<file path="config.mk">
export PLATFORM = asap7
export DESIGN_NAME = nibble_pair_packer
export DESIGN_NICKNAME = d
export VERILOG_FILES = /design/src/rtl/nibble_pair_packer.sv
export SDC_FILE = /design/constraint.sdc
export NUM_CORES = 1
export LEC_CHECK = 0
export BUFFER_PORTS_ARGS = -buffer_cell BUFx2_ASAP7_75t_R
export CAP_MARGIN = 25
export CORE_MARGIN = 2.5
export CORE_UTILIZATION = 58
export CORNER = BC
export DETAILED_ROUTE_END_ITERATION = 10
export PLACE_DENSITY_LB_ADDON = 0.12
export SLEW_MARGIN = 5
export SYNTH_ARGS = -nofsm -noshare
export SYNTH_HDL_FRONTEND = slang
export SYNTH_SLANG_ARGS = --single-unit
export TNS_END_PERCENT = 30
</file>
<file path="constraint.sdc">
# times in ps, capacitances in fF
create_clock -name clk -period 195 [get_ports clk]
set_input_delay 19.5 -clock clk [delete_from_list [all_inputs] [get_ports clk]]
set_output_delay 19.5 -clock clk [all_outputs]
set_load 5 [all_outputs]
</file>
<file path="src/rtl/nibble_pair_packer.sv">
// nibble_pair_packer: packs {hi, lo} nibble pairs into bytes and buffers them
// in a DEPTH-entry FIFO with valid/ready handshakes on both sides. It also
// keeps a running count of accepted pairs and a sticky flag for offers that
// arrived while the buffer was full.
module nibble_pair_packer #(
  parameter int unsigned DEPTH = 4
) (
  input  logic                     clk,
  input  logic                     rst_n,
  input  logic                     in_valid,
  output logic                     in_ready,
  input  logic [3:0]               in_hi,
  input  logic [3:0]               in_lo,
  output logic                     out_valid,
  input  logic                     out_ready,
  output logic [7:0]               out_data,
  output logic [$clog2(DEPTH):0]   count,
  output logic [7:0]               accepted,
  output logic                     drop_seen,
  input  logic                     clr_drop
);

  localparam int unsigned AW = $clog2(DEPTH);
  localparam int unsigned CW = AW + 1;

  logic [7:0]    mem [DEPTH];
  logic [AW-1:0] wr_ptr;
  logic [AW-1:0] rd_ptr;

  logic [AW-1:0] wr_ptr_nxt;
  logic [AW-1:0] rd_ptr_nxt;
  logic [CW-1:0] count_nxt;
  logic [7:0]    accepted_nxt;
  logic          drop_seen_nxt;
  logic          push;
  logic          pop;

  // Handshake status comes from registered state only; no full-with-pop bypass.
  assign in_ready  = (count != CW'(DEPTH));
  assign out_valid = (count != '0);
  assign push      = in_valid & in_ready;
  assign pop       = out_valid & out_ready;

  // Head of the FIFO; forced to zero while empty so unwritten storage never shows.
  assign out_data  = out_valid ? mem[rd_ptr] : 8'h00;

  // Next-state computation for pointers, occupancy, counters and drop flag.
  always_comb begin
    wr_ptr_nxt    = wr_ptr;
    rd_ptr_nxt    = rd_ptr;
    count_nxt     = count;
    accepted_nxt  = accepted;
    drop_seen_nxt = drop_seen;

    if (push) begin
      wr_ptr_nxt   = wr_ptr + AW'(1);
      accepted_nxt = accepted + 8'd1;
    end
    if (pop) begin
      rd_ptr_nxt = rd_ptr + AW'(1);
    end

    unique case ({push, pop})
      2'b10:   count_nxt = count + CW'(1);
      2'b01:   count_nxt = count - CW'(1);
      default: count_nxt = count;
    endcase

    // A new drop outranks a simultaneous clear.
    if (in_valid && !in_ready) begin
      drop_seen_nxt = 1'b1;
    end else if (clr_drop) begin
      drop_seen_nxt = 1'b0;
    end
  end

  // Control state register with asynchronous reset.
  always_ff @(posedge clk or negedge rst_n) begin
    if (!rst_n) begin
      wr_ptr    <= '0;
      rd_ptr    <= '0;
      count     <= '0;
      accepted  <= 8'h00;
      drop_seen <= 1'b0;
    end else begin
      wr_ptr    <= wr_ptr_nxt;
      rd_ptr    <= rd_ptr_nxt;
      count     <= count_nxt;
      accepted  <= accepted_nxt;
      drop_seen <= drop_seen_nxt;
    end
  end

  // Byte storage; contents are qualified by count so it needs no reset.
  always_ff @(posedge clk) begin
    if (push && rst_n) begin
      mem[wr_ptr] <= {in_hi, in_lo};
    end
  end

endmodule

</file>
Word level (Yosys, flattened, before mapping)
Memories as Yosys holds them, arrays and structs flattened.
Index checks and enable logic that the tools add are counted.
{"block": "totals", "latch_bits": 0, "ram_bits": 32, "out_inout_bits": 22, "regBits": 16, "rom_bits": 0, "memories": 1}
{"block": "classes", "shifts": 0, "n_addsub": 5, "n_div": 0, "bitwise_logic": 2, "eq_ne": 3, "order_cmp": 0, "reduce_logical": 6, "multipliers": 0, "n_mux": 6}
{"memory": "mem", "words": 4, "width": 8, "rd": 1, "rd_ports_with_merged_regs": 0, "wr": 1, "line_no": "26", "source": "logic [7:0] mem [DEPTH];"}
{"op": "adder 8 x 1 -> 8 bit, second input constant", "count": 1}
{"op": "two-way mux 8 bit", "count": 1}
{"op": "case mux 3 bit (2 select lines)", "count": 1}
{"op": "adder 2 x 1 -> 2 bit, second input constant", "count": 2}
{"op": "two-way mux 1 bit", "count": 4}
{"op": "nonzero test 2 bit", "count": 2}
{"op": "adder 3 x 1 -> 3 bit, second input constant", "count": 1}
{"op": "inequality test 3 bit, second input constant", "count": 1}
{"op": "nonzero test 3 bit", "count": 1}
{"op": "subtractor 3 x 1 -> 3 bit, second input constant", "count": 1}
{"op": "AND 1 bit", "count": 2}
{"op": "== test 2 x 1 -> 1 bit, second input constant", "count": 1}
{"op": "== test 2 bit, second input constant", "count": 1}
{"op": "logical AND 1 bit", "count": 2}
{"op": "logical NOT 1 bit", "count": 1}

Depth between registers and ports, before layout
Gate-level depths: netlist of run 1.
{"block": "logic_depth", "word_depth": 5, "ltp_mapped": 7, "depth_no_buf": 4}

Worst setup path before layout of run 1
Ideal clock, no wire load.
{"block": "synth_timing", "path_kind": "register -> register", "from": "reg wr_ptr[1]", "to": "mem mem[0][6]", "synth_period_minus_slack_ps": 163.1, "setup_slack_ps": 31.9, "path_stages_with_launch": 6, "setup_ps": 15.0, "n_path_buf": 1, "t_arrival_ps": 148.1, "required_time_ps": 180.0, "path_cell_list": "DFFASRHQNx1 -> AND4x1 -> OAI21x1 -> BUFx6f -> NAND2x1 -> OA21x2"}
{"item": "start: declaration", "line_no": "27", "source": "logic [AW-1:0] wr_ptr;"}
{"item": "start signal: assignment", "line_no": "86", "source": "wr_ptr <= wr_ptr_nxt;"}
{"item": "end: declaration", "line_no": "26"}
Straight into the memory's write port.

Final worst setup path of run 1
{"block": "layout_timing", "from": "reg rd_ptr[0]", "to": "out out_data[5]"}
{"block": "layout_between", "elab_chain_len": 2}
{"item": "start: declaration", "line_no": "28", "source": "logic [AW-1:0] rd_ptr;"}
{"item": "start signal: assignment", "line_no": "87", "source": "rd_ptr <= rd_ptr_nxt;"}
{"item": "memory (4 x 8 bit)"}
{"item": "two-way mux 8 bit", "line_no": "45", "source": "assign out_data = out_valid ? mem[rd_ptr] : 8'h00;"}
{"item": "end: declaration", "line_no": "16", "source": "output logic [7:0] out_data,"}
Every way passes these cells.

==> impl_metrics.csv, run 1 <==
group,metric,value,unit
timing,finalSetupViolCount,8,
logic_synthesis,async_flop_share,33.33,%
logic_synthesis,synth_top_area_share,26.96,%
clocking,cts_tree,"built",
logic_synthesis,yosysMostFrequentCell,"INVx1",
status,violations,"negative setup slack",
clocking,clockRootBuffer,"BUFx2",
pwr,ir_drop,0.01158,V
finish,num_antenna_cells,0,
clocking,clk_pin_slew,32,ps
floorplan,start_util,61.92,%
logic_synthesis,ys.flop_type,"DFFHQNx1",
floorplan,die_area,161.9,um^2
placement,port_buffers,34,
timing,fin_worst_skew,3.557,ps
placement,post-place-ws,16.02,ps
timing,clock.fmax,4798,MHz
pwr,power,2.435,mW
timing,fin_setup_tns,-98.53,ps
placement,hpwl,482,um
finish,nNetsFinal,343,
grt,grt_max_degree,17,
route,vias,2502,
logic_synthesis,synthTopCellsByCount,"INVx1, DFFHQNx1, NAND2x1",
floorplan,dieHeight,12.73,um
route,drtPass1Iterations,2,
floorplan,core,55.90,um^2
critical_path,critPathArrivalTime,189,ps
pwr,leakagePower,24.65,nW
grt,grt.overflow.total,0,
critical_path,start_kind,"flip-flop",
critical_path,path_max_fanout,8,
timing,slew_violations,0,
critical_path,reg2regPathDepth,5,
route,drc_errors,0,
timing,fin_crit,208.4,ps
grt,grt_pass1_vias,2328,
floorplan,rows,27,
critical_path,endpoint_kind,"primary output",
grt,grt_first_pass_wirelength,1149,um
logic_synthesis,yosysUniqueCellTypes,29,
clocking,clk_path_buf_depth,2,
floorplan,ios,35,
route,vias_per_cell,6.499,
min_path,hp-start,"in_lo[3]",
timing,finalHoldViolCount,0,
status,status,"finished with violations",
logic_synthesis,yosys_warnings,1,
critical_path,worstPathRequired,176,ps
clocking,cts_buffers,5,
critical_path,reg2reg_to,"mem[1][5]",
critical_path,r2r_start,"count[0]",
pwr,power_density,57480,nW/um^2
route,drt-initial-drc-count,82,
finish,drive_gt1_share,39.88,%
critical_path,ff2ff_setup_slack,4,ps
floorplan,die_x,12.73,um
timing,max_slew.worst_pin.slew,64.64,ps
clocking,numClockSinks,48,
logic_synthesis,ys_seq_elements,48,
timing,hold-worst-slack,3.822,ps
clocking,clock_latency,41,ps
route,wire_per_inst,1.855,um
logic_synthesis,syn-cell-area,34.61,um^2
run,maxCapViolations,0,
grt,grt_usage,5.381,%
finish,area_growth_syn_to_layout,22.37,%
logic_synthesis,synth_area_leaders,"DFFHQNx1, DFFASRHQNx1, NAND2x1",
timing,max_slew_margin,79.80,%
clocking,htreeDepth,2,
logic_synthesis,synth_top_area_cell,"DFFHQNx1",
min_path,hold_end,"mem[3][3]",
timing,setup_slack,-13.41,ps
min_path,hold_path_class,"input port to flip-flop",
logic_synthesis,syn_inst,256,
placement,gp_congestion,0.5969,
route,ant_nets,0,
min_path,hold_depth,3,
route,drt_wl_total,714,um
critical_path,critical_path_class,"flip-flop to primary output",
logic_synthesis,seq_area_frac_synth,44.48,%
logic_synthesis,syn_area_per_cell,0.1352,um^2
timing,rsz0062_at_grt,"yes",
timing,fin_crit_sh,106.9,%
## stage by stage
step | util (%) | instances | area, um^2
CTS | 75.67 | 385 | 42.30
global placement | 68.83 | 353 | 38.48
finish | 75.77 | 385 | 42.35
detailed placement | 68.83 | 353 | 38.48
floorplan | - | 271 | 35.27
global route | 75.77 | 385 | 42.35
## cells by family (layout without fill, tap and decap cells)
kind of cell              after synthesis  in the layout  synth area share (%)
buffers and inverters                  49            109                 9.478
and+or+nand+nor                        79             79                 20.81
AOI/OAI and AO/OA                      68             68                 19.97
other                                   1             16                0.1264
DFF                                    48             48                 44.48
xor gates and xnor gates               11             11                 5.139
## worst max-delay path, cell delays in order, from the launching register on
cell	delay (ps)
DFFASRHQNx1	47
BUFx3	18
BUFx12f	15
NAND2x1	6
OA211x2	25
OA21x2	18
BUFx6f	14
## what timing repair did
item                                    4_1_cts  5_1_grt
cloned                                        3        0
endpoints found under the setup margin        8       23
hold buffers                                 15        0
pin swaps                                     4       11
setup buffers                                 6        0
gates resized for setup                      37        3
endpoints found under the hold margin        43        0
## layout by cell type (no fill, tap or decap), drive strengths merged
master     synthesis  routed
NAND2             29      29
OAI22              1       1
OAI21              2       2
OA211             18      18
DFFHQN            32      32
OA21              18      18
AO21              28      28
OR2                1       1
TIEHI              1      16
OR4                4       4
OR5                1       1
AND2               3       3
BUF               15      72
NOR2              10      10
DFFASRHQN         16      16
INV               34      37
AOI21              1       1
NAND3              1       1
AND4               1       1
XNOR2             11      11
AND3              21      21
OR3                8       8
## where the power goes
group	internal [mW]	total (mW)	switching (mW)
Sequential	0.675	0.817	0.142
Combinational	0.723	1.39	0.662
Clock	0.112	0.232	0.121
Total	1.51	2.43	0.925
## registers in the layout (all words and copies together) (netlist names)
register and cells:
accepted 8, count 3, drop_seen 1, mem 32, rd_ptr 2, wr_ptr 2
## worst max-delay path by stage
stage          cells past startpoint     endpoint  slack, ps       from
3_3_place_gp                       5    mem[2][1]         18   count[0]
4_1_cts                            6  out_data[1]        -13  rd_ptr[0]
2_1_floorplan                      5    mem[0][6]         32  wr_ptr[1]
3_5_place_dp                       5    mem[2][1]         16   count[0]
6_report                           6  out_data[5]        -13  rd_ptr[0]
5_1_grt                            6  out_data[3]        -21  rd_ptr[0]
## area by class of cell
cell class | count | area (um^2)
multi-input combinational | 158 | 16.02
sequential | 48 | 15.40
fill | 299 | 13.54
timing repair buffer | 65 | 6.022
tap | 54 | 1.575
inverter | 34 | 1.560
clock buffer | 7 | 0.8748
tie | 16 | 0.6998
timing repair inverter | 2 | 0.1458
clock inverter | 1 | 0.05832
## layer usage
layer,GRT usage (%),wire length (um)
M7,0,0
M6,0,0
M5,1.586,22
M4,2.527,94
M3,10.27,340
M2,11.80,256
Power figures use the tool's default switching activity.
==> run 2, diff against run 1 <==
REMOVE_ABC_BUFFERS = 1   (was not set)
clock period = 219 ps   (was 195 ps; I/O delays follow)
==> run 2 against run 1 <==
The flow now finishes without violations. Global-route usage down 0.39 points. Clock power down 39%. Sequential share of layout area up 1.5 points. Critical path depth down 1. Design area down 3.9%. Sequential cell count unchanged. Utilization down 3.0 points. Worst hold slack better by 1.0 ps. Combinational power down 19%. Clock skew down 0.14 ps. Worst setup slack better by 19 ps. Largest power group unchanged. Highest routed layer unchanged.
==> impl_metrics.csv, run 2 (synthesis gave the netlist of run 1 again) <==
group,metric,value,unit
grt,grt_pass1_vias,2219,
grt,grt_usage,4.994,%
status,status,"complete, no violations",
floorplan,core,55.90,um^2
critical_path,start_kind,"flip-flop",
placement,port_buffers,34,
timing,fin_crit_sh,97.48,%
clocking,htreeDepth,2,
finish,area_growth_syn_to_layout,17.57,%
finish,num_antenna_cells,0,
clocking,clock_latency,40,ps
timing,fin_crit,213.5,ps
floorplan,die_area,161.9,um^2
critical_path,critical_path_class,"flip-flop to primary output",
pwr,pwr-share-seq,36.4,%
timing,max_slew.worst_pin.slew,108.7,ps
placement,gp_congestion,0.5384,
finish,largest-register,"mem",
pwr,pwr-share-clk,7.1,%
clocking,numClockSinks,48,
floorplan,dieHeight,12.73,um
finish,layout_common_cells,"BUFx2, INVx1, DFFHQNx1, NAND2x1, AO21x1",
floorplan,rows,27,
timing,clock.fmax,4684,MHz
route,vias_per_cell,6.394,
placement,hpwl,470.5,um
floorplan,ios,35,
grt,grt_first_pass_wirelength,1074,um
critical_path,worstPathRequired,197,ps
finish,drive_gt1_share,37.96,%
finish,nNetsFinal,336,
finish,largest_register_ffs,32,
critical_path,path_max_fanout,8,
clocking,clk_path_buf_depth,2,
grt,grt.overflow.total,0,
min_path,hold_path_class,"input port to flip-flop",
clocking,cts_buffers,5,
route,drt_wl_total,685,um
clocking,clk_pin_slew,30,ps
floorplan,die_x,12.73,um
pwr,p_int,1.201,mW
clocking,clockRootBuffer,"BUFx2",
timing,finalHoldViolCount,0,
pwr,power_density,48980,nW/um^2
placement,dp.cells,347,
finish,layout_commonest_cell,"BUFx2",
timing,fin_setup_tns,0,ps
run,maxCapViolations,0,
route,drt-initial-drc-count,83,
pwr,ir_drop,0.008798,V
timing,fin_worst_skew,3.419,ps
timing,finalSetupViolCount,0,
clocking,cts_tree,"built",
timing,rsz0062_at_grt,"yes",
critical_path,endpoint_kind,"primary output",
route,drtPass1Iterations,4,
finish,layout.cells.non_filler,378,
timing,max_slew_margin,66.03,%
route,wire_per_inst,1.812,um
route,ant_nets,0,
pwr,switching_share,39.74,%
finish,top_regs,"mem: 32 flops, accepted: 8 flops, count: 3 flops",
timing,slew_violations,0,
floorplan,start_util,61.92,%
route,drc_errors,0,
critical_path,critPathArrivalTime,192,ps
route,vias,2417,
pwr,p_comb_share,56.5,%
pwr,leakagePower,22.58,nW
grt,grt_max_degree,23,
pwr,p_switching,0.7921,mW
run 2: final timing paths:
path                                 from          end  slack (ps)  depth (start not counted)
worst min register to register  drop_seen    drop_seen          40                          1
min in group asynchronous           rst_n     count[0]          11                          4
worst min-delay path             clr_drop    drop_seen           5                          4
worst max register to register   count[1]    mem[1][3]          21                          5
max in group asynchronous           rst_n    wr_ptr[1]         192                          4
worst max-delay path            rd_ptr[0]  out_data[5]           6                          5
run 2: routing by layer:
metal	track usage, %	vias to the layer above	wire [um]
M4	2.454	27	91
M3	9.353	163	313
M1	-	964	-
M6	0	0	0
M5	1.338	0	22
M2	11.18	1263	257
M7	0	-	0
run 2: worst max-delay path, stage by stage, from the launching register on:
cell and delay (ps):
DFFASRHQNx1 47, BUFx6f 18, BUFx2 22, OA211x2 25, OA21x2 17, BUFx2 19
run 2: power by group through the flow:
stage	Clock [mW]	Sequential [mW]	Combinational, mW
after global routing	0.153	0.735	1.18
after detailed placement	0	0.758	1.01
final	0.142	0.725	1.13
after floorplan	0	0.765	0.791
after CTS	0.143	0.744	1.04
after global placement	0	0.756	1.00
run 2: through the flow:
stage          cell area, um^2  total power [mW]  hold WS [ps]  worst slack, ps  util [%]
2_1_floorplan            33.52             1.556         4.997            26.20         -
6_report                 40.69             1.993         4.825            5.526     72.80
5_1_grt                  40.69             2.064         1.785           -1.155     72.80
4_1_cts                  39.67             1.922        0.1994            1.333     70.97
3_5_place_dp             37.84             1.768         27.02            25.43     67.68
3_3_place_gp             37.84             1.757         27.18            28.21     67.68
run 2: area by class of cell:
| class | count | area [um^2] |
|---|---|---|
| Fill cell | 293 | 15.21 |
| Multi-Input combinational cell | 158 | 16.02 |
| Clock buffer | 6 | 0.4374 |
| Timing Repair Buffer | 59 | 4.870 |
| Timing Repair inverter | 1 | 0.05832 |
| Clock inverter | 2 | 0.1021 |
| Sequential cell | 48 | 15.40 |
| Inverter | 34 | 1.531 |
| Tie cell | 16 | 0.6998 |
| Tap cell | 54 | 1.575 |
run 2: what timing repair did:
action	CTS	global route
hold buffers	14	1
gates cloned	0	2
endpoints found under the hold margin	34	1
setup buffers	1	5
pin swaps	0	0
endpoints found under the setup margin	9	8
gates resized for setup	4	7
==> run 3, diff against run 2 <==
CORE_UTILIZATION = 60   (was 58)
CTS_BUF_LIST = BUFx2_ASAP7_75t_R BUFx4_ASAP7_75t_R BUFx8_ASAP7_75t_R   (was not set)
==> run 3 against run 2 <==
Design area fell by 0.25%. Clock skew rose by 0.16 ps. Worst hold slack got worse by 0.23 ps. Die area fell by 2.0%. Critical endpoint is now out_data[0]. Sequential cell count did not move. Register-to-register slack got worse by 5 ps. Combinational power barely moved. Sequential power rose by 0.8%. Non-clock buffer count rose by 1. Critical path depth rose by 1. Routed wire length fell by 3.9%.
==> impl_metrics.csv, run 3 (synthesis gave the netlist of run 1 again) <==
group,metric,value,unit
clocking,cts_buffers,5,
timing,max_slew_margin,64.89,%
finish,final_util,74.18,%
status,status,"complete, no violations",
timing,fin_setup_tns,0,ps
grt,grt_usage,4.764,%
pwr,ir_drop,0.009415,V
floorplan,die_area,158.6,um^2
floorplan,dieHeight,12.60,um
floorplan,core,54.72,um^2
run,maxCapViolations,0,
critical_path,start_kind,"flip-flop",
timing,max_slew.worst_pin.slew,112.3,ps
pwr,power_density,48870,nW/um^2
finish,layout.cells.non_filler,379,
timing,setup_slack,5.330,ps
route,vias,2360,
critical_path,endpoint_kind,"primary output",
finish,largest-register,"mem",
finish,stdcell_area,40.59,um^2
grt,grt_first_pass_wirelength,1020,um
finish,layout_commonest_cell,"BUFx2",
critical_path,path_cells,"BUFx6f > BUFx6f > NAND2x1 > OA211x2 > OA21x2 > BUFx3",
critical_path,max_stage_delay,47,ps
route,drt-initial-drc-count,74,
timing,rsz0062_at_grt,"no",
route,ant_nets,0,
critical_path,worstPathRequired,197,ps
clocking,clock_latency,41,ps
grt,grt_pass1_vias,2082,
clocking,clk_path_buf_depth,2,
critical_path,critPathArrivalTime,192,ps
finish,fillers,305,
clocking,clockRootBuffer,"BUFx2",
floorplan,ios,35,
floorplan,rows,27,
timing,clock.fmax,4680,MHz
critical_path,crit_slowest_cell,"DFFASRHQNx1",
clocking,clk_pin_slew,33,ps
placement,dp.cells,348,
placement,gp_congestion,0.5360,
finish,top_regs,"mem: 32 flops, accepted: 8 flops, count: 3 flops",
clocking,htreeDepth,2,
grt,grt_max_degree,23,
critical_path,critical_path_class,"flip-flop to primary output",
floorplan,start_util,63.26,%
min_path,hold_path_class,"input port to flip-flop",
critical_path,path_max_fanout,8,
placement,placed_cell_area,37.92,um^2
timing,finalHoldViolCount,0,
grt,grt.overflow.total,0,
pwr,power,1.984,mW
route,vias_per_cell,6.227,
pwr,leakagePower,22.50,nW
floorplan,die_x,12.60,um
route,wire_per_inst,1.736,um
timing,fin_crit_sh,97.57,%
finish,largest_register_ffs,32,
route,drtPass1Iterations,4,
finish,ff_latch_area,15.40,um^2
timing,fin_worst_skew,3.581,ps
clocking,numClockSinks,48,
finish,area_growth_syn_to_layout,17.27,%
route,drt_wl_total,658,um
timing,hold-worst-slack,4.592,ps
clocking,cts_tree,"built",
placement,hpwl,462.8,um
timing,fin_crit,213.7,ps
route,drc_errors,0,
finish,nNetsFinal,337,
finish,num_antenna_cells,0,
finish,multi_input_area,16.02,um^2
timing,slew_violations,0,
finish,layout_common_cells,"BUFx2, INVx1, DFFHQNx1, NAND2x1, AO21x1",
critical_path,path_common_cell,"BUFx6f",
placement,post-place-ws,29.75,ps
finish,drive_gt1_share,38.46,%
placement,port_buffers,34,
timing,finalSetupViolCount,0,
run 3: cell types whose count changed in the layout (fill, tap and decap cells not counted), sizes merged:
cell	before	now
INV	37	38
run 3: what timing repair did:
action,in CTS,in global routing
cloned,0,2
hold buffers,14,1
hold endpoints to repair,34,1
gates resized for setup,8,2
setup buffers,0,6
setup endpoints to repair,8,8
pin swaps,0,0
run 3: per-layer routing:
metal	routed length, um	vias to the layer above	GRT usage (%)
M7	0	-	0
M6	0	0	0
M5	16	0	1.077
M4	59	24	2.013
M3	327	112	9.444
M2	254	1259	10.53
M1	-	965	-
run 3: report_power, final:
part	total (mW)	internal (mW)	switching, mW
registers	0.731	0.601	0.130
clock network	0.151	0.0389	0.112
logic	1.10	0.549	0.553
run 3: layout make-up:
class | instances | share of cell area (%)
clock buffer | 5 | 0.8980
clock inverter | 3 | 0.5388
inverter | 34 | 3.772
multi-input combinational | 158 | 39.48
sequential | 48 | 37.93
tap | 54 | 3.879
tie | 16 | 1.724
timing repair buffer | 60 | 11.64
timing repair inverter | 1 | 0.1437
run 3: worst max-delay path: cells and delay by family (launching register included):
kind / cells / cell delay [ps]
and+or+nand+nor: 1 / 7
buffers and inverters: 3 / 49
DFF: 1 / 47
AOI/OAI and AO/OA: 2 / 42
run 3: path summary, 6_finish.rpt:
check                          start           to  slack (ps)  cells past startpoint
min in group asynchronous      rst_n     count[2]          10                      4
hold / removal              clr_drop    drop_seen           5                      4
setup reg to reg            count[1]    mem[1][4]          16                      5
setup / recovery           rd_ptr[0]  out_data[0]           5                      6
hold reg to reg            drop_seen    drop_seen          39                      1
max in group asynchronous      rst_n  accepted[4]         189                      4
